==> src/rtl/thunderbird_pkg.sv <==
// -----------------------------------------------------------------------------
// thunderbird_pkg
// Shared types and constants for the Thunderbird tail-light monitor:
//   - state_t   : sequence states plus the decoder-only UNREC code
//   - MODE_*    : 2-bit mode encodings reported on the mode output
//   - PAT_*     : 3-bit lamp patterns (inner to outer, bit 0 = inner lamp)
//   - helpers   : mode/phase extraction and the legal-successor grammar
// -----------------------------------------------------------------------------
package thunderbird_pkg;

   typedef enum logic [3:0] {
      ST_IDLE  = 4'd0,
      ST_L1    = 4'd1,
      ST_L2    = 4'd2,
      ST_L3    = 4'd3,
      ST_R1    = 4'd4,
      ST_R2    = 4'd5,
      ST_R3    = 4'd6,
      ST_HAZ   = 4'd7,
      ST_UNREC = 4'd8
   } state_t;

   localparam logic [1:0] MODE_IDLE  = 2'b00;
   localparam logic [1:0] MODE_LEFT  = 2'b01;
   localparam logic [1:0] MODE_RIGHT = 2'b10;
   localparam logic [1:0] MODE_HAZ   = 2'b11;

   localparam logic [2:0] PAT_OFF = 3'b000;
   localparam logic [2:0] PAT_1   = 3'b001;
   localparam logic [2:0] PAT_2   = 3'b011;
   localparam logic [2:0] PAT_3   = 3'b111;

   // Mode reported for a given sequence state.
   function automatic logic [1:0] mode_of(input state_t s);
      case (s)
         ST_L1, ST_L2, ST_L3: mode_of = MODE_LEFT;
         ST_R1, ST_R2, ST_R3: mode_of = MODE_RIGHT;
         ST_HAZ:              mode_of = MODE_HAZ;
         default:             mode_of = MODE_IDLE;
      endcase
   endfunction

   // Number of lamps lit within a left/right sequence; 0 otherwise.
   function automatic logic [1:0] phase_of(input state_t s);
      case (s)
         ST_L1, ST_R1: phase_of = 2'd1;
         ST_L2, ST_R2: phase_of = 2'd2;
         ST_L3, ST_R3: phase_of = 2'd3;
         default:      phase_of = 2'd0;
      endcase
   endfunction

   // Legal-successor grammar; UNREC is never a legal successor.
   function automatic logic is_legal(input state_t cur, input state_t nxt);
      case (cur)
         ST_IDLE: is_legal = (nxt == ST_IDLE) || (nxt == ST_L1) ||
                             (nxt == ST_R1)   || (nxt == ST_HAZ);
         ST_L1:   is_legal = (nxt == ST_L2);
         ST_L2:   is_legal = (nxt == ST_L3);
         ST_L3:   is_legal = (nxt == ST_IDLE);
         ST_R1:   is_legal = (nxt == ST_R2);
         ST_R2:   is_legal = (nxt == ST_R3);
         ST_R3:   is_legal = (nxt == ST_IDLE);
         ST_HAZ:  is_legal = (nxt == ST_IDLE);
         default: is_legal = 1'b0;
      endcase
   endfunction

endpackage

==> src/rtl/thunderbird_pattern_decode.sv <==
// -----------------------------------------------------------------------------
// thunderbird_pattern_decode
// Purely combinational: classifies the six lamp lines into a sequence state
// code, or ST_UNREC when the combination is not one of the recognised patterns.
// Ports:
//   i_la..i_lc : left lamps, inner to outer
//   i_ra..i_rc : right lamps, inner to outer
//   o_code     : decoded state_t code
// -----------------------------------------------------------------------------
module thunderbird_pattern_decode
   import thunderbird_pkg::*;
(
   input  logic   i_la,
   input  logic   i_lb,
   input  logic   i_lc,
   input  logic   i_ra,
   input  logic   i_rb,
   input  logic   i_rc,
   output state_t o_code
);

   logic [2:0] w_l;
   logic [2:0] w_r;

   assign w_l = {i_lc, i_lb, i_la};
   assign w_r = {i_rc, i_rb, i_ra};

   // Pattern classification; one side must be dark unless both are full (hazard).
   always_comb begin
      o_code = ST_UNREC;
      if ((w_l == PAT_OFF) && (w_r == PAT_OFF)) begin
         o_code = ST_IDLE;
      end else if ((w_l == PAT_3) && (w_r == PAT_3)) begin
         o_code = ST_HAZ;
      end else if (w_r == PAT_OFF) begin
         case (w_l)
            PAT_1:   o_code = ST_L1;
            PAT_2:   o_code = ST_L2;
            PAT_3:   o_code = ST_L3;
            default: o_code = ST_UNREC;
         endcase
      end else if (w_l == PAT_OFF) begin
         case (w_r)
            PAT_1:   o_code = ST_R1;
            PAT_2:   o_code = ST_R2;
            PAT_3:   o_code = ST_R3;
            default: o_code = ST_UNREC;
         endcase
      end else begin
         o_code = ST_UNREC;
      end
   end

endmodule

==> src/rtl/thunderbird_lamp_monitor.sv <==
// -----------------------------------------------------------------------------
// thunderbird_lamp_monitor
// Samples the tail-light lamp lines on each step strobe, tracks the running
// sequence, flags illegal steps and reports completed left/right sequences.
// Ports:
//   clk, reset        : system clock, asynchronous active-high reset
//   step              : one-cycle sample strobe (lamps stable while high)
//   clear             : clears fault and err_count (an illegal step wins)
//   la..lc, ra..rc    : lamp lines, inner to outer
//   mode, phase       : decoded mode and lit-lamp count of current state
//   seq_done, seq_dir : completion pulse and direction of last completion
//   fault_pulse       : one-cycle pulse on an illegal step
//   fault, err_count  : sticky fault flag and saturating illegal-step count
// All outputs are registered.
// -----------------------------------------------------------------------------
module thunderbird_lamp_monitor
   import thunderbird_pkg::*;
#(
   parameter int CNT_W = 8
)(
   input  logic             clk,
   input  logic             reset,
   input  logic             step,
   input  logic             clear,
   input  logic             la,
   input  logic             lb,
   input  logic             lc,
   input  logic             ra,
   input  logic             rb,
   input  logic             rc,
   output logic [1:0]       mode,
   output logic [1:0]       phase,
   output logic             seq_done,
   output logic             seq_dir,
   output logic             fault_pulse,
   output logic             fault,
   output logic [CNT_W-1:0] err_count
);

   localparam logic [CNT_W-1:0] L_CNT_MAX  = {CNT_W{1'b1}};
   localparam logic [CNT_W-1:0] L_CNT_ONE  = CNT_W'(1);
   localparam logic [CNT_W-1:0] L_CNT_ZERO = CNT_W'(0);

   state_t           r_state;
   logic [1:0]       r_mode;
   logic [1:0]       r_phase;
   logic             r_seq_done;
   logic             r_seq_dir;
   logic             r_fault_pulse;
   logic             r_fault;
   logic [CNT_W-1:0] r_err_count;

   state_t           w_code;
   state_t           w_next_state;
   logic             w_illegal;
   logic             w_done;
   logic             w_dir;

   thunderbird_pattern_decode u_decode (
      .i_la   (la),
      .i_lb   (lb),
      .i_lc   (lc),
      .i_ra   (ra),
      .i_rb   (rb),
      .i_rc   (rc),
      .o_code (w_code)
   );

   // Legality check and next-state selection for the current sample.
   always_comb begin
      w_next_state = r_state;
      w_illegal    = 1'b0;
      w_done       = 1'b0;
      w_dir        = r_seq_dir;
      if (step) begin
         if (w_code == ST_UNREC) begin
            // Unrecognised lamps: resync to a known-dark state.
            w_illegal    = 1'b1;
            w_next_state = ST_IDLE;
         end else begin
            // Always follow the lamps, legal or not, so one glitch costs one fault.
            w_illegal    = !is_legal(r_state, w_code);
            w_next_state = w_code;
            if (!w_illegal && (w_code == ST_IDLE) && (r_state == ST_L3)) begin
               w_done = 1'b1;
               w_dir  = 1'b0;
            end else if (!w_illegal && (w_code == ST_IDLE) && (r_state == ST_R3)) begin
               w_done = 1'b1;
               w_dir  = 1'b1;
            end else begin
               w_done = 1'b0;
               w_dir  = r_seq_dir;
            end
         end
      end else begin
         w_next_state = r_state;
         w_illegal    = 1'b0;
      end
   end

   // Sequence FSM with registered mode/phase, pulses, fault flag and counter.
   always_ff @(posedge clk or posedge reset) begin
      if (reset) begin
         r_state       <= ST_IDLE;
         r_mode        <= MODE_IDLE;
         r_phase       <= 2'd0;
         r_seq_done    <= 1'b0;
         r_seq_dir     <= 1'b0;
         r_fault_pulse <= 1'b0;
         r_fault       <= 1'b0;
         r_err_count   <= L_CNT_ZERO;
      end else begin
         r_state       <= w_next_state;
         r_mode        <= mode_of(w_next_state);
         r_phase       <= phase_of(w_next_state);
         r_seq_done    <= w_done;
         r_seq_dir     <= w_dir;
         r_fault_pulse <= w_illegal;
         if (w_illegal) begin
            r_fault <= 1'b1;
            // A simultaneous clear restarts the count at this fault.
            if (clear) begin
               r_err_count <= L_CNT_ONE;
            end else if (r_err_count != L_CNT_MAX) begin
               r_err_count <= r_err_count + L_CNT_ONE;
            end else begin
               r_err_count <= r_err_count;
            end
         end else if (clear) begin
            r_fault     <= 1'b0;
            r_err_count <= L_CNT_ZERO;
         end else begin
            r_fault     <= r_fault;
            r_err_count <= r_err_count;
         end
      end
   end

   assign mode        = r_mode;
   assign phase       = r_phase;
   assign seq_done    = r_seq_done;
   assign seq_dir     = r_seq_dir;
   assign fault_pulse = r_fault_pulse;
   assign fault       = r_fault;
   assign err_count   = r_err_count;

endmodule
==> config.mk <==
export PLATFORM = asap7
export DESIGN_NAME = thunderbird_lamp_monitor
export DESIGN_NICKNAME = d
export VERILOG_FILES = /design/src/rtl/thunderbird_pkg.sv /design/src/rtl/thunderbird_pattern_decode.sv /design/src/rtl/thunderbird_lamp_monitor.sv
export SDC_FILE = /design/constraint.sdc
export NUM_CORES = 1
export LEC_CHECK = 0
export BUFFER_PORTS_ARGS = -buffer_cell BUFx4_ASAP7_75t_R
export CAP_MARGIN = 20
export CORE_MARGIN = 2
export CORE_UTILIZATION = 25
export CORNER = TC
export DETAILED_ROUTE_END_ITERATION = 10
export PLACE_DENSITY = 0.49
export SKIP_CTS_REPAIR_TIMING = 1
export SKIP_LAST_GASP = 1
export SYNTH_ARGS = -nofsm -noshare
export SYNTH_HDL_FRONTEND = slang
export SYNTH_HIERARCHICAL = 1
export SYNTH_MINIMUM_KEEP_SIZE = 0
export SYNTH_SLANG_ARGS = --single-unit
export TNS_END_PERCENT = 5
==> constraint.sdc <==
# times in ps, capacitances in fF
create_clock -name clk -period 405 [get_ports clk]
set_clock_uncertainty 15 [all_clocks]
set_input_delay 40.5 -clock clk [delete_from_list [all_inputs] [get_ports clk]]
set_output_delay 40.5 -clock clk [all_outputs]
set_load 5 [all_outputs]
Yosys cells after proc, flatten, opt, wreduce, memory -nomap -nowiden

Index checks and enable logic that the tools add are counted.

Output and inout port bits: 16
Input port bits: 10
Flip-flop bits (word level): 20

Muxes and demuxes: 27
Add/sub/neg operators: 1
Bitwise gates (word level): 1
Reductions and logical operators: 24
Eq/ne operators: 29

Operators with widths:

| cell                  | count |
|---|---|
| $eq A4 B3 Y1 const B  | 12 |
| $mux W8               | 4 |
| $eq A4 B2 Y1 const B  | 6 |
| $mux W4               | 6 |
| $pmux W4 S3           | 2 |
| $eq A4 B1 Y1 const B  | 3 |
| $mux W1               | 12 |
| $pmux W2 S3           | 2 |
| $reduce_or A3 Y1      | 3 |
| $add A8 B1 Y8 const B | 1 |
| $logic_not A4 Y1      | 2 |
| $ne A8 B8 Y1 const B  | 1 |
| $eq A3 B1 Y1 const B  | 2 |
| $eq A3 B2 Y1 const B  | 2 |
| $eq A3 B3 Y1 const B  | 2 |
| $logic_not A3 Y1      | 2 |
| $pmux W1 S6           | 1 |
| $reduce_bool A2 Y1    | 3 |
| $reduce_or A2 Y1      | 3 |
| $logic_and A1 B1 Y1   | 5 |
| $eq A4 B4 Y1 const B  | 1 |
| $logic_or A1 B1 Y1    | 3 |
| $reduce_and A3 Y1     | 1 |
| $reduce_and A2 Y1     | 1 |
| 2 further kinds       | 2 |

Logic depth before layout (Yosys ltp)

Gate-level depths: netlist of run 1.

Depth after elaboration: 19
Depth in mapped cells: 12
Mapped depth without buffers: 11

Cells and area by module

Netlist of run 1, hierarchy kept.

By module, submodules not included:

| module                     | times used | cells each | area each (um^2) | seq. area each (um^2) |
|---|---|---|---|---|
| thunderbird_lamp_monitor   | 1          | 132        | 17.234           | 7.582 |
| thunderbird_pattern_decode | 1          | 21         | 2.041            | 0.000 |

Least setup slack after synthesis of run 1

OpenSTA, ideal clock, no wires.

Path kind: input port to flip-flop
From: input la
To: register r_err_count[4], in the netlist err_count[4]
Arrival time: 345.6 ps
Path slack: 25.7 ps
Setup time: 18.7 ps
Stages: 12
Cell sequence: AND2x4 AND3x1 OA211x2 AO21x2 BUFx6f XOR2x1 AO32x1 AO21x1 AO221x2 INVx5 AND5x1 AO21x2

Longest elaborated chain between the ends: 17
Elaborated cells on any way between the ends: 32
Classes of those cells: eq/ne (11); mux (11); reduce/logical (10)

Ends and longest elaborated chain:

| item                                                    | line                                                                | source |
|---|---|---|
| start: declaration                                      | thunderbird_lamp_monitor.sv:25                                      | `input logic la,` |
| $logic_not A3 Y1                                        | thunderbird_pattern_decode.sv:31, thunderbird_pattern_decode.sv:42  |  |
| $mux W4                                                 | thunderbird_pattern_decode.sv:42                                    | `end else if (w_l == PAT_OFF) begin` |
| $mux W4                                                 | thunderbird_pattern_decode.sv:35                                    | `end else if (w_r == PAT_OFF) begin` |
| $mux W4                                                 | thunderbird_pattern_decode.sv:33                                    | `end else if ((w_l == PAT_3) && (w_r == PAT_3)) begin` |
| $mux W4 *                                               | thunderbird_pattern_decode.sv:31                                    | `if ((w_l == PAT_OFF) && (w_r == PAT_OFF)) begin` |
| named net w_code[2]                                     | thunderbird_lamp_monitor.sv:53                                      | `state_t w_code;` |
| $eq A4 B1 Y1 / $logic_not A4 Y1 (equally long branches) | thunderbird_pkg.sv:56, thunderbird_pkg.sv:60, thunderbird_pkg.sv:63 |  |
| $logic_or A1 B1 Y1 (2 in a row)                         | thunderbird_pkg.sv:56                                               | `ST_IDLE: is_legal = (nxt == ST_IDLE) \|\| (nxt == ST_L1) \|\|` |
| [2 not listed]                                          | --                                                                  |  |
| $mux W1                                                 | thunderbird_lamp_monitor.sv:76                                      | `if (w_code == ST_UNREC) begin` |
| $mux W1                                                 | thunderbird_lamp_monitor.sv:75                                      | `if (step) begin` |
| $logic_not A1 Y1                                        | thunderbird_lamp_monitor.sv:82                                      | `w_illegal = !is_legal(r_state, w_code);` |
| $mux W1 *                                               | thunderbird_lamp_monitor.sv:76                                      |  |
| $mux W1 *                                               | thunderbird_lamp_monitor.sv:75                                      |  |
| named net w_illegal                                     | thunderbird_lamp_monitor.sv:55                                      | `logic w_illegal;` |
| $reduce_bool A2 Y1 (no source line)                     | --                                                                  |  |
| $reduce_and A2 Y1 (no source line)                      | --                                                                  |  |
| end signal: assignment                                  | thunderbird_lamp_monitor.sv:125                                     | `r_err_count <= r_err_count + L_CNT_ONE;` |
| end signal: assignment                                  | thunderbird_lamp_monitor.sv:127                                     | `r_err_count <= r_err_count;` |
| end signal: assignment                                  | thunderbird_lamp_monitor.sv:134                                     | `r_err_count <= r_err_count;` |
| end: declaration                                        | thunderbird_lamp_monitor.sv:51                                      | `logic [CNT_W-1:0] r_err_count;` |

The timed path passes the listed nets; every way through them passes the cells marked *. The select of a mux whose other input is x is not followed.
A chain may end at the register's enable or synchronous reset.

Worst setup path after layout of run 1

From: input lb
To: register r_err_count[4], in the netlist err_count[4]

Longest elaborated chain between the ends: 17
Elaborated cells on any way between the ends: 32
Classes of those cells: eq/ne (11); mux (11); reduce/logical (10)

Ends and longest elaborated chain:

| item                                                    | line                                                                | source |
|---|---|---|
| start: declaration                                      | thunderbird_lamp_monitor.sv:26                                      | `input logic lb,` |
| $logic_not A3 Y1                                        | thunderbird_pattern_decode.sv:31, thunderbird_pattern_decode.sv:42  |  |
| $mux W4                                                 | thunderbird_pattern_decode.sv:42                                    |  |
| $mux W4                                                 | thunderbird_pattern_decode.sv:35                                    |  |
| $mux W4                                                 | thunderbird_pattern_decode.sv:33                                    |  |
| $mux W4 *                                               | thunderbird_pattern_decode.sv:31                                    |  |
| named net w_code[2]                                     | thunderbird_lamp_monitor.sv:53                                      |  |
| $eq A4 B1 Y1 / $logic_not A4 Y1 (equally long branches) | thunderbird_pkg.sv:56, thunderbird_pkg.sv:60, thunderbird_pkg.sv:63 |  |
| $logic_or A1 B1 Y1 (2 in a row)                         | thunderbird_pkg.sv:56                                               |  |
| [2 not listed]                                          | --                                                                  |  |
| $mux W1                                                 | thunderbird_lamp_monitor.sv:76                                      |  |
| $mux W1                                                 | thunderbird_lamp_monitor.sv:75                                      |  |
| $logic_not A1 Y1                                        | thunderbird_lamp_monitor.sv:82                                      |  |
| $mux W1 *                                               | thunderbird_lamp_monitor.sv:76                                      |  |
| $mux W1 *                                               | thunderbird_lamp_monitor.sv:75                                      |  |
| named net w_illegal                                     | thunderbird_lamp_monitor.sv:55                                      |  |
| $reduce_bool A2 Y1 (no source line)                     | --                                                                  |  |
| $reduce_and A2 Y1 (no source line)                      | --                                                                  |  |

Marked as above.

==> impl_metrics.csv, run 1 <==
group,metric,value,unit
sta,rsz0062_at_grt,"false",
finish,final_common_cell,"INVx1",
route,vias,1448,
global_route,grt_overflow,0,
clock_tree,insertion_delay,46,ps
global_route,grt_max_degree,21,
logic_synthesis,ys_ff_latch,20,
logic_synthesis,synth_top_area_cell,"DFFASRHQNx1",
logic_synthesis,yosys_warnings,33,
pwr,peakVddDrop,946.1,uV
critical_path,cp_top_family,"compound AO/OA/AOI/OAI gates",
clock_tree,cts_tree,"done",
global_route,grt_pass1_vias,1342,
sta,fin_ws,47.67,ps
critical_path,critPathLaunch,"lb",
logic_synthesis,synthAdderAreaFrac,0.006808,
finish,area_delta_synth_final,28.36,%
route,wl,389,um
finish,fin_nets,213,
sta,tns,0,ps
die,initial_utilization,0.2649,
logic_synthesis,synth_cell_type_count,32,
die,fp.dieH,12.78,um
critical_path,path_class,"input port to flip-flop",
logic_synthesis,synth_xor_area_frac,0.04312,
sta,post-route-period-util,0.8823,
logic_synthesis,syn_area,19.28,um^2
critical_path,path_common_cell,"AO21x2",
die,core,72.77,um^2
logic_synthesis,synth_flop_cell,"DFFASRHQNx1",
clock_tree,path_clk_slew,33,ps
critical_path,cp_cell_sequence,"BUFx4 > AND2x4 > AND3x1 > OA211x2 > AO21x2 > XOR2x1 > AO32x1 > AO21x1 > AO221x2 > INVx5 > AND5x1 > AO21x2",
clock_tree,numCtsBuffers,3,
critical_path,slowest_delay,45,ps
global_route,grt_usage,0.02957,
global_route,grt_pass1_wl,641,um
logic_synthesis,synth_area_leaders,"DFFASRHQNx1 (39%), INVx1 (7.9%), AND2x2 (4.1%)",
route,final_antenna_net_count,0,
logic_synthesis,synth_comb_area_leader,"simple AND/OR/NAND/NOR gates",
pwr,p_leak,19.36,nW
clock_tree,clkSinkCount,20,
sta,setup_viol,0,
critical_path,startpoint_type,"input port",
sta,hold_slack,10.20,ps
clock_tree,cts-htree-levels,1,
logic_synthesis,synth_top_area_frac,0.3933,
route,drcViolationCount,0,
sta,period_needed,357.3,ps
logic_synthesis,yosysSeqAreaShare,0.3933,
finish,final_core_util,0.3400,
critical_path,crit_slowest_cell,"AO221x2",
critical_path,crit_fanout,6,
run,drv_cap,0,
critical_path,timing.rr.start,"r_state[2]",
critical_path,crit_required,421,ps
placement,io_buffers,25,
finish,antennaDiodeCount,0,
pwr,powerDensity,4240,nW/um^2
critical_path,cp-end-kind,"flip-flop",
sta,worstMarginPinSlew,169.0,ps
critical_path,arrival,373,ps
route,post_drt_wl_per_cell,1.479,um
sta,clock.fmax,2799,MHz
sta,finalHoldViolations,0,
finish,fillCellCount,398,
finish,drive_gt1_frac,0.3284,
route,drtIter0Drc,23,
logic_synthesis,postSynthCellCount,153,
clock_tree,clock-root-buffer,"BUFx2",
finish,layout_common_cells,"INVx1 (35), BUFx4 (25), DFFASRHQNx1 (20), TIEHIx1 (20)",
placement,gp_congestion,0.5462,
placement,dpl_worst_slack,-1.798,ps
die,rows,31,
logic_synthesis,synth-async-reset-ratio,1.000,
sta,finalMaxSlewViolations,0,
status,status,"finished clean",
placement,hpwl,314.7,um
critical_path,critPathBufInv,2,
route,drt_first_pass_iters,2,
clock_tree,clockBufferDepth,2,
logic_synthesis,syn_area_per_cell,0.1260,um^2
die,io_pins,26,
logic_synthesis,synth_simple_gate_area_share,0.2428,
hold_path,hp-class,"input port to flip-flop",
sta,relSlewSlack,0.4718,
hold_path,min_from,"clear",
die,die-area,163.3,um^2
die,die_w,12.78,um
route,vias_per_cell,5.506,
logic_synthesis,synth_compound_area_frac,0.1952,
[flip-flops by register name (all words and copies together), names as in the netlist]
register,cells
err_count,8
seq_dir,1
fault,1
fault_pulse,1
mode,2
phase,2
seq_done,1
r_state,4
[stage by stage]
step / std cells / cell area (um^2) / power (mW)
after floorplan: 172 / 20.11 / 0.07152
final: 263 / 24.74 / 0.1049
after global placement: 260 / 24.52 / 0.08180
after CTS: 263 / 24.74 / 0.1066
after global routing: 263 / 24.74 / 0.1102
after detailed placement: 260 / 24.52 / 0.08179
[power by group]
group	switching [mW]	total [mW]	internal (mW)
logic	0.0193	0.0358	0.0165
registers	0.00330	0.0444	0.0411
clock network	0.0170	0.0248	0.00776
[cell type report]
cell class	instances	area (um^2)	area share
Tap cell	62	1.808	0.07307
Multi-Input combinational cell	90	9.404	0.3801
Tie cell	20	0.8748	0.03536
Inverter	36	1.633	0.06600
Sequential cell	20	7.582	0.3064
Timing Repair Buffer	32	3.222	0.1302
Clock buffer	3	0.2187	0.008839
[final timing paths]
kind / depth (start not counted) / slack [ps] / endpoint
setup / recovery: 12 / 48 / err_count[4]
hold / removal: 3 / 10 / err_count[4]
setup reg to reg: 7 / 67 / err_count[4]
hold reg to reg: 2 / 54 / fault
max in group asynchronous: 2 / 322 / seq_dir
min in group asynchronous: 2 / 23 / err_count[7]
[synthesized netlist by cell type (3+ instances only)]
master,n
INVx1,35
DFFASRHQNx1,20
AND2x2,9
AO21x1,9
AND3x1,8
OR3x1,7
NOR2x1,6
AND5x1,5
AOI21x1,5
OA211x2,5
OA21x2,5
OAI21x1,5
AND4x1,4
AO32x1,3
OR2x2,3
[worst reg2reg max path, stage by stage (launching register included)]
cell         delay [ps]
DFFASRHQNx1          94
AND2x2               40
AND5x1               26
OR3x1                32
AO221x2              44
INVx5                13
AND5x1               42
AO21x2               18
[metal layers]
layer  track usage  up-vias  routed length, um
M7               0        -                  0
M6               0        0                  0
M5        0.009401        0                 15
M4         0.01232       18                 25
M3         0.05656       50                185
M2         0.06592      795                164
M1               -      585                  -
[kinds of logic (layout without fill, tap and decap cells)]
kind of cell    Yosys count  in the layout
simple gates             49             49
buf+inv                  42             71
compound gates           35             35
flops                    20             20
xor+xnor                  5              5
fa+ha+maj                 1              1
other cells               1             20
Power figures use the tool's default switching activity.
==> run 2, diff against run 1 <==
--- a/config.mk
+++ b/config.mk
@@ -8,10 +8,11 @@
 export BUFFER_PORTS_ARGS = -buffer_cell BUFx4_ASAP7_75t_R
 export CAP_MARGIN = 20
 export CORE_MARGIN = 2
-export CORE_UTILIZATION = 25
+export CORE_UTILIZATION = 52
 export CORNER = TC
 export DETAILED_ROUTE_END_ITERATION = 10
-export PLACE_DENSITY = 0.49
+export MAX_ROUTING_LAYER = M5
+export PLACE_DENSITY = 0.81
 export SKIP_CTS_REPAIR_TIMING = 1
 export SKIP_LAST_GASP = 1
 export SYNTH_ARGS = -nofsm -noshare
==> run 2 against run 1 <==
Against the previous run: combinational power down 2%; sequential share of layout area increased by 0.82 points; utilization is 37 points higher; setup slack got worse by 2.4 ps; largest cell class unchanged.
==> impl_metrics.csv, run 2 (synthesis results as in run 1) <==
group,metric,value,unit
clock_tree,insertion_delay,46,ps
route,wl_m4,31,um
route,drt_first_pass_iters,4,
sta,post-route-period-util,0.8882,
placement,io_buffers,25,
finish,area_delta_synth_final,25.04,%
placement,hpwl,305,um
hold_path,hp-class,"input port to flip-flop",
placement,gp_congestion,0.5457,
sta,fin_ws,45.29,ps
finish,antennaDiodeCount,0,
sta,finalMaxSlewViolations,0,
die,fp.dieH,10.09,um
route,wl,357,um
sta,rsz0062_at_grt,"false",
route,drcViolationCount,0,
clock_tree,clkSinkCount,20,
sta,relSlewSlack,0.4906,
critical_path,startpoint_type,"input port",
sta,clock.fmax,2780,MHz
status,status,"finished clean",
finish,layout_common_cells,"INVx1 (35), BUFx4 (25), DFFASRHQNx1 (20), TIEHIx1 (20)",
critical_path,crit_required,420,ps
clock_tree,cts-htree-levels,1,
global_route,grt_overflow,0,
sta,period_needed,359.7,ps
global_route,grt_pass1_wl,614,um
sta,finalHoldViolations,0,
critical_path,path_class,"input port to flip-flop",
finish,drive_gt1_frac,0.3250,
die,io_pins,26,
sta,worstMarginPinSlew,163.0,ps
die,die-area,101.8,um^2
global_route,grt_pass1_vias,1423,
finish,largest_register_ffs,8,
pwr,powerDensity,4682,nW/um^2
finish,fin_cells,242,
clock_tree,clockBufferDepth,2,
clock_tree,path_clk_slew,33,ps
critical_path,timing.rr.start,"r_state[2]",
global_route,grt_usage,0.05957,
placement,dpl_worst_slack,-3.243,ps
die,initial_utilization,0.5671,
die,die_w,10.09,um
finish,final_common_cell,"INVx1",
route,final_antenna_net_count,0,
critical_path,critPathLaunch,"lb",
pwr,p_total,0.1128,mW
hold_path,min_from,"clear",
sta,setup_viol,0,
clock_tree,clock-root-buffer,"BUFx2",
global_route,grt_max_degree,21,
run,drv_cap,0,
placement,dp.cells,238,
clock_tree,cts_tree,"done",
pwr,p_leak,19.14,nW
route,vias,1434,
die,rows,21,
critical_path,arrival,375,ps
pwr,peakVddDrop,1490,uV
finish,fin_nets,211,
route,vias_per_cell,5.926,
sta,tns,0,ps
critical_path,crit_fanout,5,
die,core,33.99,um^2
route,drtIter0Drc,32,
critical_path,cp-end-kind,"flip-flop",
route,m3_length,182,um
route,post_drt_wl_per_cell,1.475,um
route,wl_m2,130,um
clock_tree,numCtsBuffers,3,
[run 2: cell count changes in the layout (fill, tap and decap cells not counted)]
cell / delta
BUFx8: +1
BUFx6f: -1
BUFx3: -1
[run 2: per-stage QoR]
stage / instance area, um^2 / hold WS [ps] / utilization
2_1_floorplan: 20.11 / 41.67 / -
3_3_place_gp: 23.71 / 55.14 / 0.6976
3_5_place_dp: 23.71 / 56.09 / 0.6976
4_1_cts: 24.10 / 9.730 / 0.7091
5_1_grt: 24.10 / 8.488 / 0.7091
6_report: 24.10 / 10.55 / 0.7091
[run 2: power breakdown]
group          switching [mW]  leakage, nW  total [mW]  internal [mW]
Sequential            0.00337         3.07      0.0444         0.0411
Combinational          0.0190         15.6      0.0352         0.0161
Clock                  0.0173        0.443      0.0332         0.0159
[run 2: area by class of cell]
cell class | instances | area (um^2)
Sequential cell | 20 | 7.582
Tap cell | 42 | 1.225
Timing Repair Buffer | 30 | 2.989
Clock buffer | 4 | 0.3937
Tie cell | 20 | 0.8748
Fill cell | 197 | 9.885
Multi-Input combinational cell | 90 | 9.404
Inverter | 36 | 1.633
[run 2: path summary, 6_finish.rpt]
| check | endpoint | slack [ps] | cells past startpoint |
|---|---|---|---|
| setup / recovery | err_count[4] | 45 | 12 |
| hold / removal | err_count[4] | 11 | 3 |
| setup reg to reg | err_count[4] | 68 | 7 |
| hold reg to reg | fault | 54 | 2 |
| max in group asynchronous | err_count[7] | 324 | 2 |
| min in group asynchronous | seq_dir | 22 | 2 |
[run 2: critical path: stages]
cell and delay [ps]:
BUFx4 26, AND2x4 21, AND3x1 18, OA211x2 34, AO21x2 36, XOR2x1 27, AO32x1 33, AO21x1 22
AO221x2 45, INVx5 11, AND5x1 41, AO21x2 18
[run 2: routing by layer]
layer / part of all wire / vias to the layer above / GRT usage
M1: - / 581 / -
M2: 0.36 / 768 / 0.09234
M3: 0.51 / 72 / 0.09818
M4: 0.087 / 13 / 0.01408
M5: 0.034 / 0 / 0.01655
M6: 0 / 0 / -
M7: 0 / - / -
==> run 3, diff against run 2 <==
--- a/config.mk
+++ b/config.mk
@@ -8,11 +8,11 @@
 export BUFFER_PORTS_ARGS = -buffer_cell BUFx4_ASAP7_75t_R
 export CAP_MARGIN = 20
 export CORE_MARGIN = 2
-export CORE_UTILIZATION = 52
+export CORE_UTILIZATION = 46
 export CORNER = TC
 export DETAILED_ROUTE_END_ITERATION = 10
 export MAX_ROUTING_LAYER = M5
-export PLACE_DENSITY = 0.81
+export PLACE_DENSITY = 0.74
 export SKIP_CTS_REPAIR_TIMING = 1
 export SKIP_LAST_GASP = 1
 export SYNTH_ARGS = -nofsm -noshare
==> run 3 against run 2 <==
Against the previous run: first-iteration DRC count decreased by 13%; non-clock buffer count did not move; sequential power is essentially flat; die area up 7.8%; cell count grew 1.7%; wire length decreased by 0.56%; power down 0.20%; critical endpoint unchanged; critical path depth unchanged; flip-flop and latch count is the same.
==> impl_metrics.csv, run 3 (synthesis results as in run 1) <==
group,metric,value,unit
finish,antennaDiodeCount,0,
clock_tree,cts-htree-levels,1,
die,io_pins,26,
pwr,p_leak,19.22,nW
route,post_drt_wl_per_cell,1.443,um
route,drcViolationCount,0,
sta,finalHoldViolations,0,
placement,placed_cell_area,23.82,um^2
global_route,grt_overflow,0,
critical_path,timing.rr.start,"r_state[2]",
sta,hold_slack,9.663,ps
global_route,grt_max_degree,21,
die,initial_utilization,0.4871,
sta,period_needed,358.1,ps
critical_path,r2r-end,"err_count[4]",
critical_path,crit_required,421,ps
sta,rsz0062_at_grt,"false",
finish,fin_nets,211,
clock_tree,insertion_delay,47,ps
sta,clock.fmax,2792,MHz
critical_path,r2r_cells,7,
global_route,grt_pass1_vias,1395,
global_route,grt_usage,0.05338,
route,drtIter0Drc,28,
clock_tree,cts_tree,"done",
sta,relSlewSlack,0.4767,
die,die-area,109.7,um^2
die,die_w,10.47,um
finish,layout_common_cells,"INVx1 (35), BUFx4 (25), DFFASRHQNx1 (20), TIEHIx1 (20)",
run,drv_cap,0,
clock_tree,numCtsBuffers,3,
die,rows,23,
finish,regArea,7.582,um^2
sta,worstMarginPinSlew,167.5,ps
critical_path,arrival,374,ps
critical_path,crit_fanout,5,
placement,hpwl,299.1,um
clock_tree,clockBufferDepth,2,
placement,io_buffers,25,
pwr,powerDensity,4650,nW/um^2
sta,setup_viol,0,
hold_path,hp-class,"input port to flip-flop",
pwr,peakVddDrop,1469,uV
die,core,39.57,um^2
clock_tree,clock-root-buffer,"BUFx2",
clock_tree,path_clk_slew,34,ps
placement,dpl_worst_slack,-1.772,ps
critical_path,path_class,"input port to flip-flop",
critical_path,startpoint_type,"input port",
route,final_antenna_net_count,0,
finish,final_core_util,0.6120,
finish,area_delta_synth_final,25.64,%
finish,final_common_cell,"INVx1",
finish,drive_gt1_frac,0.3250,
clock_tree,clkSinkCount,20,
sta,fin_ws,46.87,ps
critical_path,cp-end-kind,"flip-flop",
critical_path,ff2ff_setup_slack,65,ps
finish,largest_register_ffs,8,
sta,finalMaxSlewViolations,0,
global_route,grt_pass1_wl,607,um
placement,gp_congestion,0.5717,
finish,multi_input_area,9.404,um^2
die,fp.dieH,10.47,um
route,wl,355,um
status,status,"finished clean",
hold_path,whs_path_depth,3,
hold_path,min_from,"clear",
hold_path,min_to,"err_count[4]",
pwr,p_total,0.1126,mW
route,vias_per_cell,5.829,
route,vias,1434,
route,drt_first_pass_iters,3,
finish,fillCellCount,217,
sta,post-route-period-util,0.8843,
finish,postLayoutCellArea,24.22,um^2
run 3: worst max-delay path by stage:
stage / startpoint / end / cells past startpoint
2_1_floorplan: la / err_count[4] / 12
3_3_place_gp: lb / err_count[4] / 12
3_5_place_dp: lb / err_count[4] / 12
4_1_cts: lb / err_count[4] / 12
5_1_grt: la / err_count[4] / 13
6_report: lb / err_count[4] / 12
run 3: per-stage QoR:
step / cells / TNS, ps
floorplan: 172 / 0
global placement: 242 / 0
detailed placement: 242 / -1.772
CTS: 246 / 0
global route: 246 / 0
finish: 246 / 0
run 3: where the power goes:
group          switching (mW)  internal, mW
clock network          0.0173        0.0159
registers             0.00331        0.0411
logic                  0.0190        0.0160
total                  0.0396        0.0730
run 3: per-layer routing:
layer  share of wire  wire, um  global-route usage
M7                 0         0                   -
M6                 0         0                   -
M5             0.045        16             0.01912
M4             0.070        25             0.01276
M3              0.50       177             0.08647
M2              0.38       136             0.08044
run 3: layout make-up:
| class | count | share of cell area |
|---|---|---|
| multi-input cells | 90 | 0.3883 |
| flip-flops and latches | 20 | 0.3131 |
| clock buffers | 4 | 0.01626 |
| well taps | 46 | 0.05539 |
| repair buffers | 30 | 0.1234 |
| inverters | 36 | 0.06743 |
| tie cells | 20 | 0.03612 |
run 3: critical path, stage by stage:
cell,delay [ps]
BUFx4,26
AND2x4,21
AND3x1,18
OA211x2,33
AO21x2,35
XOR2x1,27
AO32x1,33
AO21x1,22
AO221x2,45
INVx5,12
AND5x1,41
AO21x2,18
